`src/rtl/usr_pkg.sv`:
```
// Shared types for the universal shift register: mode encodings.
package usr_pkg;

   typedef enum logic [1:0] {
      HOLD     = 2'b00,
      SHIFT_UP = 2'b01,
      SHIFT_DN = 2'b10,
      LOAD     = 2'b11
   } usr_mode_e;

   localparam int USR_MODE_W = 2;

endpackage

```
`src/rtl/usr_stage.sv`:
```
// One WIDTH-bit lane of the universal shift register.
// The next value is picked from hold, lower neighbour (shift up),
// upper neighbour (shift down) or the parallel-load slice.
module usr_stage
   import usr_pkg::*;
#(
   parameter int WIDTH = 1
) (
   input  logic             clk,
   input  logic             rst,
   input  logic             clr,
   input  usr_mode_e        sel,
   input  logic [WIDTH-1:0] up_in,
   input  logic [WIDTH-1:0] dn_in,
   input  logic [WIDTH-1:0] ld_in,
   output logic [WIDTH-1:0] q
);

   logic [WIDTH-1:0] nxt;

   // Next-value mux selected by the shift mode.
   always_comb begin
      nxt = q;
      unique case (sel)
         HOLD:     nxt = q;
         SHIFT_UP: nxt = up_in;
         SHIFT_DN: nxt = dn_in;
         LOAD:     nxt = ld_in;
         default:  nxt = q;
      endcase
   end

   // Lane register: async reset, then synchronous clear, then mux value.
   always_ff @(posedge clk or posedge rst) begin
      if (rst)      q <= '0;
      else if (clr) q <= '0;
      else          q <= nxt;
   end

endmodule

```
`src/rtl/univ_shift_reg.sv`:
```
// Universal shift register: DEPTH lanes of WIDTH bits with hold,
// shift-up, shift-down and parallel load, plus a saturating count of
// lanes holding valid data.
// Optional feature macro: USR_ROTATE_EN adds the rot input, turning a
// shift into a circular rotate that ignores d and leaves cnt alone.
module univ_shift_reg
   import usr_pkg::*;
#(
   parameter int WIDTH = 1,
   parameter int DEPTH = 4
) (
   input  logic                       clk,
   input  logic                       rst,
   input  logic                       clr,
   input  logic [1:0]                 mode,
   input  logic [WIDTH-1:0]           d,
   input  logic [DEPTH*WIDTH-1:0]     pd,
   output logic [WIDTH-1:0]           q_up,
   output logic [WIDTH-1:0]           q_dn,
   output logic [DEPTH*WIDTH-1:0]     pq,
   output logic [$clog2(DEPTH+1)-1:0] cnt,
   output logic                       full
`ifdef USR_ROTATE_EN
   ,
   input  logic                       rot
`endif
);

   localparam int CW = $clog2(DEPTH+1);
   localparam logic [CW-1:0] CNT_MAX = CW'(DEPTH);

   usr_mode_e        mode_e;
   logic             rotating;
   logic [WIDTH-1:0] up_end;
   logic [WIDTH-1:0] dn_end;
   logic [WIDTH-1:0] stg    [DEPTH];
   logic [WIDTH-1:0] up_src [DEPTH];
   logic [WIDTH-1:0] dn_src [DEPTH];
   logic [CW-1:0]    cnt_nxt;

   assign mode_e = usr_mode_e'(mode);

`ifdef USR_ROTATE_EN
   assign rotating = rot;
`else
   assign rotating = 1'b0;
`endif

   // End lanes take the serial input, or the opposite end when rotating.
   assign up_end = rotating ? stg[DEPTH-1] : d;
   assign dn_end = rotating ? stg[0]       : d;

   for (genvar i = 0; i < DEPTH; i++) begin : g_lane
      if (i == 0) begin : g_lo
         assign up_src[i] = up_end;
      end else begin : g_lo
         assign up_src[i] = stg[i-1];
      end

      if (i == DEPTH-1) begin : g_hi
         assign dn_src[i] = dn_end;
      end else begin : g_hi
         assign dn_src[i] = stg[i+1];
      end

      usr_stage #(
         .WIDTH (WIDTH)
      ) u_stage (
         .clk   (clk),
         .rst   (rst),
         .clr   (clr),
         .sel   (mode_e),
         .up_in (up_src[i]),
         .dn_in (dn_src[i]),
         .ld_in (pd[i*WIDTH +: WIDTH]),
         .q     (stg[i])
      );

      assign pq[i*WIDTH +: WIDTH] = stg[i];
   end

   assign q_up = stg[DEPTH-1];
   assign q_dn = stg[0];

   // Next fill count: saturates at DEPTH, untouched by rotates.
   always_comb begin
      cnt_nxt = cnt;
      if (clr) begin
         cnt_nxt = '0;
      end else begin
         unique case (mode_e)
            LOAD: cnt_nxt = CNT_MAX;
            SHIFT_UP, SHIFT_DN: begin
               if (!rotating && (cnt != CNT_MAX)) cnt_nxt = cnt + CW'(1);
            end
            default: cnt_nxt = cnt;
         endcase
      end
   end

   // Count and full flag registered together so full tracks cnt exactly.
   always_ff @(posedge clk or posedge rst) begin
      if (rst) begin
         cnt  <= '0;
         full <= 1'b0;
      end else begin
         cnt  <= cnt_nxt;
         full <= (cnt_nxt == CNT_MAX);
      end
   end

endmodule

```
`config.mk`:
```
export PLATFORM = asap7
export DESIGN_NAME = univ_shift_reg
export DESIGN_NICKNAME = d
export VERILOG_FILES = /design/src/rtl/usr_pkg.sv /design/src/rtl/usr_stage.sv /design/src/rtl/univ_shift_reg.sv
export SDC_FILE = /design/constraint.sdc
export NUM_CORES = 1
export LEC_CHECK = 0
export BUFFER_PORTS_ARGS = -buffer_cell BUFx2_ASAP7_75t_R
export CAP_MARGIN = 20
export CELL_PAD_IN_SITES_DETAIL_PLACEMENT = 1
export CELL_PAD_IN_SITES_GLOBAL_PLACEMENT = 2
export CORE_AREA = 1 1 6.6 6.8
export CORNER = TC
export CTS_CLUSTER_DIAMETER = 5
export CTS_CLUSTER_SIZE = 8
export DETAILED_ROUTE_END_ITERATION = 12
export DIE_AREA = 0 0 7.6 7.8
export GPL_TIMING_DRIVEN = 0
export PLACE_DENSITY = 0.77
export SKIP_LAST_GASP = 1
export SLEW_MARGIN = 10
export SYNTH_ARGS = -nofsm -noshare
export SYNTH_HDL_FRONTEND = slang
export SYNTH_SLANG_ARGS = --single-unit
export TNS_END_PERCENT = 1
```
`constraint.sdc`:
```
# times in ps, capacitances in fF
create_clock -name clk -period 170 [get_ports clk]
set_input_delay 51 -clock clk [delete_from_list [all_inputs] [get_ports clk]]
set_output_delay 51 -clock clk [all_outputs]
set_load 5 [all_outputs]
```
======== After elaboration in Yosys (flattened, before gate mapping) ========
Cells that the tools add are included.
cells by class
  $add $sub $neg .......................... 1
  eq/ne operators ......................... 6
  multiplexer cells ....................... 11
  reduce and logical (&&, ||, !) cells .... 2
operators with widths
  operator               number
  $pmux W1 S3            4
  $mux W3                2
  $pmux W3 S2            1
  $eq A2 B2 Y1 const B   2
  $mux W1                4
  $add A3 B1 Y3 const B  1
  $eq A3 B3 Y1 const B   1
  $ne A3 B3 Y1 const B   1
  $eq A2 B1 Y1 const B   1
  $logic_not A2 Y1       1
  $ne A2 B2 Y1 const B   1
  $reduce_or A2 Y1       1
word-level totals
  register bits after elaboration ......... 8
  bits of input ports ..................... 10

======== Longest topological paths before layout ========
Gate-level depths: netlist (run 1).
  depth in word-level cells ............... 5
  gate-level depth with buffers ........... 5
  depth with buffers taken out ............ 4

======== Hierarchy ========
A second synthesis (run 1) with hierarchy kept.
second synthesis, totals
  cells, all modules ...................... 73
  area total of the unflattened synthesis .. 8.442 µm²
by module, submodules not included
  module          times used  cells each  area each (µm²)  seq. area each (µm²)
  usr_stage       4           11          1.166            0.379
  univ_shift_reg  1           29          3.776            1.516

======== Least setup slack after synthesis (run 1) ========
Ideal clock, no wire load.
  kind .................................... reg2reg
  from .................................... reg cnt[1]
  to ...................................... reg full
  library setup time ...................... 19.8 ps
  arrival ................................. 198.6 ps
  data required time ...................... 150.2 ps
  slack ................................... -48.3 ps
  stages on the path, launching flop included .. 6
  buffers on the path ..................... 1
  clock period less this slack ............ 218.3 ps
  cell sequence ........................... DFFASRHQNx1 -> INVx1 -> OA211x2 -> OA211x2 -> BUFx6f -> AND3x2
between the ends
  cells in the longest elaborated chain, start to end .. 5
  elaborated cells on any way between the ends .. 6
  those cells by class .................... add/sub: 1; eq/ne: 2; mux: 3
ends and longest elaborated chain
  what                                           RTL line               text
  start: declaration                             univ_shift_reg.sv:21   output logic [$clog2(DEPTH+1)-1:0] cnt,
  start signal: assignment                       univ_shift_reg.sv:107  cnt <= cnt_nxt;
  $add A3 B1 Y3 or $ne A3 B3 Y1 (tied branches)  univ_shift_reg.sv:94   if (!rotating && (cnt != CNT_MAX)) cnt_nxt = cnt + CW'(1);
  $mux W3 (*)                                    univ_shift_reg.sv:94
  $pmux W3 S2 (*)                                univ_shift_reg.sv:91   unique case (mode_e)
  $mux W3 (*)                                    univ_shift_reg.sv:88   if (clr) begin
  named net cnt_nxt[2]                           univ_shift_reg.sv:39   logic [CW-1:0] cnt_nxt;
  $eq A3 B3 Y1 (*)                               univ_shift_reg.sv:108  full <= (cnt_nxt == CNT_MAX);
  end signal: assignment                         univ_shift_reg.sv:108
  end: declaration                               univ_shift_reg.sv:22   output logic full
The timed path passes the listed nets; every way through them passes the cells marked *.
A chain may end at the register's enable or synchronous reset.

======== Worst setup path in the final report (run 1) ========
  from .................................... reg g_lane[0].u_stage.q
  to ...................................... out pq[0]
RTL lines
  what                      RTL line              text
  start: declaration        usr_stage.sv:16       output logic [WIDTH-1:0] q
  start signal: assignment  usr_stage.sv:37       else q <= nxt;
  end: declaration          univ_shift_reg.sv:20  output logic [DEPTH*WIDTH-1:0] pq,
No word-level cell between the ends.

==> results of run 1 <==
[state kept, by name (all words and copies together), names as in the netlist]
signal,cells
full,1
cnt,3
g_lane.u_stage.q,4
[stage by stage]
step                      worst slack [ps]    util
after floorplan                     -42.41       -
after global placement              -55.48  0.3417
after detailed placement            -55.64  0.3417
after CTS                           -32.63  0.3675
after global routing                -37.37  0.3708
final                               -31.41  0.3708
[where the power goes]
group | internal (mW) | switching, mW
clock | 0.0180 | 0.0181
combinational | 0.0272 | 0.0294
sequential | 0.0408 | 0.00231
[cell usage in the layout (no fill, tap or decap), drive strengths merged]
cell type / instances
BUF: 34
INV: 13
DFFASRHQN: 8
TIEHI: 8
NAND2: 5
OA21: 5
OAI22: 4
OA22: 3
NOR2: 3
OA211: 3
OR3: 1
AO21: 1
XOR2: 1
AOI21: 1
AND2: 1
OR4: 1
OR2: 1
OR5: 1
AND3: 1
[worst min path at each step]
stage                             start                  end  slack [ps]  depth (start not counted)
floorplan                           rst               cnt[0]          47                          1
global placement    g_lane[0].u_stage.q  g_lane[0].u_stage.q          62                          1
detailed placement  g_lane[0].u_stage.q  g_lane[0].u_stage.q          62                          1
CTS                                 rst                 full          25                          2
global route                        clr  g_lane[0].u_stage.q          24                          2
finish                              rst                 full          24                          2
[kinds of logic (layout without fill, tap and decap cells)]
logic type | count (synthesis) | count (layout) | synth area share
buffers and inverters | 20 | 47 | 0.1565
AOI/OAI and AO/OA | 17 | 17 | 0.2634
and+or+nand+nor | 14 | 14 | 0.1713
DFF | 8 | 8 | 0.3831
other | 1 | 8 | 0.005525
xor gates and xnor gates | 1 | 1 | 0.02026
[what timing repair did]
item                       in CTS  in global routing
cloned                          0                  0
setup buffers                   6                  1
pin swaps                       2                  0
setup endpoints to repair      14                 18
gates resized for setup        11                  1
[cell type report]
cell class	count	area (sq um)
flip-flops and latches	8	3.033
repair buffers	25	2.129
tie cells	8	0.3499
clock buffers	3	0.2187
fillers	204	19.84
well taps	42	1.225
plain buffers	6	0.5395
multi-input cells	32	3.601
inverters	13	0.5978
[per-layer routing]
metal | vias up | wire, microns
M7 | - | 0
M6 | 0 | 0
M5 | 0 | 11
M4 | 13 | 14
M3 | 27 | 83
M2 | 316 | 52
M1 | 256 | -
==> flow_summary.yaml, run 1 <==
setup_path:
  crit_arrival_ps: 150
  path_buf_inv: 3
  crit_cells: 3
  slowest_stage: "DFFASRHQNx1"
  required_ps: 119
  ff2ff_setup_slack_ps: -27
  crit_start: "g_lane[0].u_stage.q"
  cpPeakStageDelay_ps: 60
  cp_top_family: "flip-flops"
  reg2reg_depth: 4
  crit_type: "register to primary output"
  critPathLaunchType: "register"
  endpoint: "pq[0]"
  r2r_end: "full"
  rr_startpoint: "cnt[0]"
  crit_chain: "INVx1 -> BUFx3 -> BUFx6f"
  end_kind: "primary output"
  critPathMaxFanout: 2
placed_design:
  port_buffers: 18
  place_hpwl_microns: 136.8
  dpl.cell_count: 128
  place.gp.congestion: 0.4692
  dpl_cell_area_sq_um: 10.77
cts:
  cts.sinks: 8
  clkSlewWorstSetupHoldPaths_ps: 17
  cts-hold-fix-buffers: 0
  h-tree-depth: 1
  cts_buffers: 3
  clockRootBuffer: "BUFx2"
  tritoncts: "built"
  clk_latency_ps: 38
  cts_buffer_depth: 2
yosys:
  synth_commonest_cells: "INVx1, DFFASRHQNx1, BUFx2, NAND2x1, OA21x2"
  ys_top_cells_by_area: "DFFASRHQNx1, OAI22x1, INVx1, OA21x2, NAND2x1"
  synth_cell_types: 21
  synthCells: 61
  synth_top_cell_by_area: "DFFASRHQNx1"
  syn_avg_cell_area_sq_um: 0.1298
  synth-seq-cells: 8
  ys_async_sr_fraction: 1.000
  synth_area_sq_um: 7.917
  yosys_warnings: 1
  netlist.area_leader.share: 0.3831
  yosysMostFrequentCell: "INVx1"
  synth_sequential_area_ratio: 0.3831
  synth_flop_cell: "DFFASRHQNx1"
grt:
  grt_util_m3: 0.08256
  use_m4: 0.02343
  grt_pass1_vias: 667
  grt.busiest_layer: "M3"
  globalRouteTotalUtil: 0.03769
  use_m2: 0.05750
  grt_pass1_wl_microns: 272
  overflow: 0
  grt_start_max_net_pins: 11
timing:
  holdWs_ps: 24.47
  fin_tns_setup_ps: -352.7
  hold_viol: 0
  rsz0062_at_grt: "true"
  maxSlewHeadroom: 0.7861
  skew_ps: 0.1069
  min_period_over_period: 1.185
  tightest_slew_ps: 68.44
  drv_slew: 0
  worst_slack_ps: -31.41
  setup_violations: 15
  post-route-min-period_ps: 201.4
  fmax_mhz: 4965
final_layout:
  drive_above_1_share: 0.5474
  nets: 107
  finalNonFillerCells: 137
  stdcell_area_sq_um: 11.69
  area_growth_pct: 47.70
  antenna_cells: 0
floorplan:
  core_area_sq_um: 31.54
  dieArea_sq_um: 59.28
  rows: 21
  fp.dieW_microns: 7.600
  die_h_microns: 7.800
  start_util: 0.2510
  pin_count: 20
routing:
  drt_wl_total_microns: 160
  detail_route.vias_per_cell: 4.467
  drc: 0
  ant_nets: 0
  routedWlPerCell_microns: 1.168
  vias: 612
  dr.pass1.iters: 3
  drt_iter0_drc: 8
outcome:
  status: "finished, violations left"
  violations: "negative setup slack"
hold_path:
  hold_class: "primary input to asynchronous set/reset pin"
power_and_ir_drop:
  leakage_nw: 9.048
  p_per_area_nw_per_um2: 11620
  peakVddDrop_v: 0.004906
  p_total_mw: 0.1359
flow_run:
  maxCapViolCount: 0
Power figures use the tool's default switching activity.
==> run 2: changes to the inputs <==
CELL_PAD_IN_SITES_DETAIL_PLACEMENT = 0   (was 1)
CELL_PAD_IN_SITES_GLOBAL_PLACEMENT = 1   (was 2)
CORE_AREA = 1 1 6 6.2   (was 1 1 6.6 6.8)
DIE_AREA = 0 0 7 7.2   (was 0 0 7.6 7.8)
PLACE_DENSITY = 0.78   (was 0.77)
==> run 2 against run 1 <==
Against the previous run:
- the flow still finishes with violations (negative setup slack)
- critical path depth did not move
- sequential share of layout area decreased by 0.064 points
- utilization rose by 11 points
- count of clock-buffer cells in the layout did not move
- die area fell by 15%
- hold slack improved by 0.16 ps
- maximum frequency shrank 1.3%
- critical endpoint unchanged
- largest cell class unchanged
- largest power group unchanged
==> flow_summary.yaml, run 2 (synthesis results as in run 1) <==
cts:
  cts_buffers: 3
  clk_latency_ps: 37
  cts-hold-fix-buffers: 0
  tritoncts: "built"
  cts.sinks: 8
  h-tree-depth: 1
  cts_buffer_depth: 2
  clockRootBuffer: "BUFx2"
  clkSlewWorstSetupHoldPaths_ps: 15
routing:
  drt_iter0_drc: 12
  drc: 0
  detail_route.vias_per_cell: 4.659
  dr.pass1.iters: 2
  vias: 615
  drt_wl_total_microns: 156
  ant_nets: 0
  routedWlPerCell_microns: 1.182
floorplan:
  die_h_microns: 7.200
  fp.dieW_microns: 7
  core_area_sq_um: 24.14
  start_util: 0.3279
  rows: 18
  pin_count: 20
  dieArea_sq_um: 50.40
timing:
  worst_slack_ps: -34.13
  tightest_slew_ps: 66.39
  setup_violations: 15
  hold_viol: 0
  maxSlewHeadroom: 0.7925
  fin_tns_setup_ps: -345.1
  holdWs_ps: 24.63
  fmax_mhz: 4899
  min_period_over_period: 1.201
  drv_slew: 0
  post-route-min-period_ps: 204.1
  rsz0062_at_grt: "true"
  skew_ps: 0.2170
final_layout:
  largest_reg_flops: 4
  top_register: "g_lane.u_stage.q"
  antenna_cells: 0
  area_growth_pct: 48.06
  layout_common_cells: "BUFx2, BUFx3, INVx1"
  drive_above_1_share: 0.5521
  mostFrequentLayoutCell: "BUFx2"
  final_util: 0.4855
  reg_top3: "g_lane.u_stage.q: 4 flops, cnt: 3 flops, full: 1 flops"
  fillers: 152
  nets: 108
  stdcell_area_sq_um: 11.72
setup_path:
  r2r_end: "cnt[1]"
  rr_startpoint: "cnt[0]"
  required_ps: 119
  crit_start: "g_lane[0].u_stage.q"
  ff2ff_setup_slack_ps: -31
  crit_type: "register to primary output"
  crit_arrival_ps: 153
  reg2reg_depth: 4
  critPathMaxFanout: 2
  endpoint: "pq[0]"
  critPathLaunchType: "register"
  end_kind: "primary output"
outcome:
  status: "finished, violations left"
  violations: "negative setup slack"
placed_design:
  place_hpwl_microns: 126.6
  dpl_cell_area_sq_um: 10.60
  place.gp.congestion: 0.4791
  port_buffers: 18
grt:
  overflow: 0
  grt_pass1_vias: 642
  grt_pass1_wl_microns: 262
  grt_start_max_net_pins: 11
  globalRouteTotalUtil: 0.04114
power_and_ir_drop:
  p_total_mw: 0.1375
  peakVddDrop_v: 0.004597
  p_per_area_nw_per_um2: 11730
  leakage_nw: 9.486
hold_path:
  hold_class: "primary input to register"
flow_run:
  maxCapViolCount: 0
-- run 2: cell count changes in the layout (fill, tap and decap cells not counted), sizes merged --
cell	delta
BUF	+1
-- run 2: repair_timing --
item / 4_1_cts / 5_1_grt
gates resized for setup: 13 / 2
setup buffers: 6 / 3
pin swaps: 2 / 0
setup endpoints to repair: 14 / 16
-- run 2: area by class of cell --
class                           instances  area (sq um)  area share
Inverter                               13        0.5978     0.05100
Tap cell                               36         1.050     0.08955
Clock buffer                            3        0.2187     0.01866
Buffer                                  5        0.4520     0.03856
Multi-Input combinational cell         32         3.601      0.3072
Sequential cell                         8         3.033      0.2587
Timing Repair Buffer                   27         2.420      0.2065
Tie cell                                8        0.3499     0.02985
-- run 2: worst min path at each step --
| stage | from | end | slack (ps) | depth (start not counted) |
|---|---|---|---|---|
| 2_1_floorplan | rst | cnt[0] | 47 | 1 |
| 3_3_place_gp | g_lane[0].u_stage.q | g_lane[0].u_stage.q | 62 | 1 |
| 3_5_place_dp | g_lane[0].u_stage.q | g_lane[0].u_stage.q | 61 | 1 |
| 4_1_cts | clr | g_lane[0].u_stage.q | 24 | 2 |
| 5_1_grt | clr | g_lane[0].u_stage.q | 23 | 2 |
| 6_report | clr | g_lane[2].u_stage.q | 25 | 2 |
-- run 2: critical path, cell delays in order, from the launching register on --
cell and delay (ps):
DFFASRHQNx1 61, INVx1 16, BUFx2 21, BUFx6f 18
-- run 2: routing by layer --
layer | vias to the layer above | share of wire | routed length [microns] | track usage
M1 | 258 | - | - | -
M6 | 0 | 0 | 0 | 0
M7 | - | 0 | 0 | 0
M5 | 0 | 0.045 | 7 | 0.01464
M2 | 319 | 0.33 | 52 | 0.07216
M3 | 28 | 0.53 | 82 | 0.09120
M4 | 10 | 0.083 | 13 | 0.02213
-- run 2: per-stage QoR --
stage	worst slack [ps]	instances
after floorplan	-42.41	68
after global placement	-54.69	122
after detailed placement	-55.08	122
after CTS	-33.57	129
after global routing	-38.66	132
final	-34.13	132
-- run 2: where the power goes --
part	switching [mW]	internal [mW]
clock network	0.0174	0.0180
registers	0.00274	0.0408
logic	0.0294	0.0291
total	0.0496	0.0879
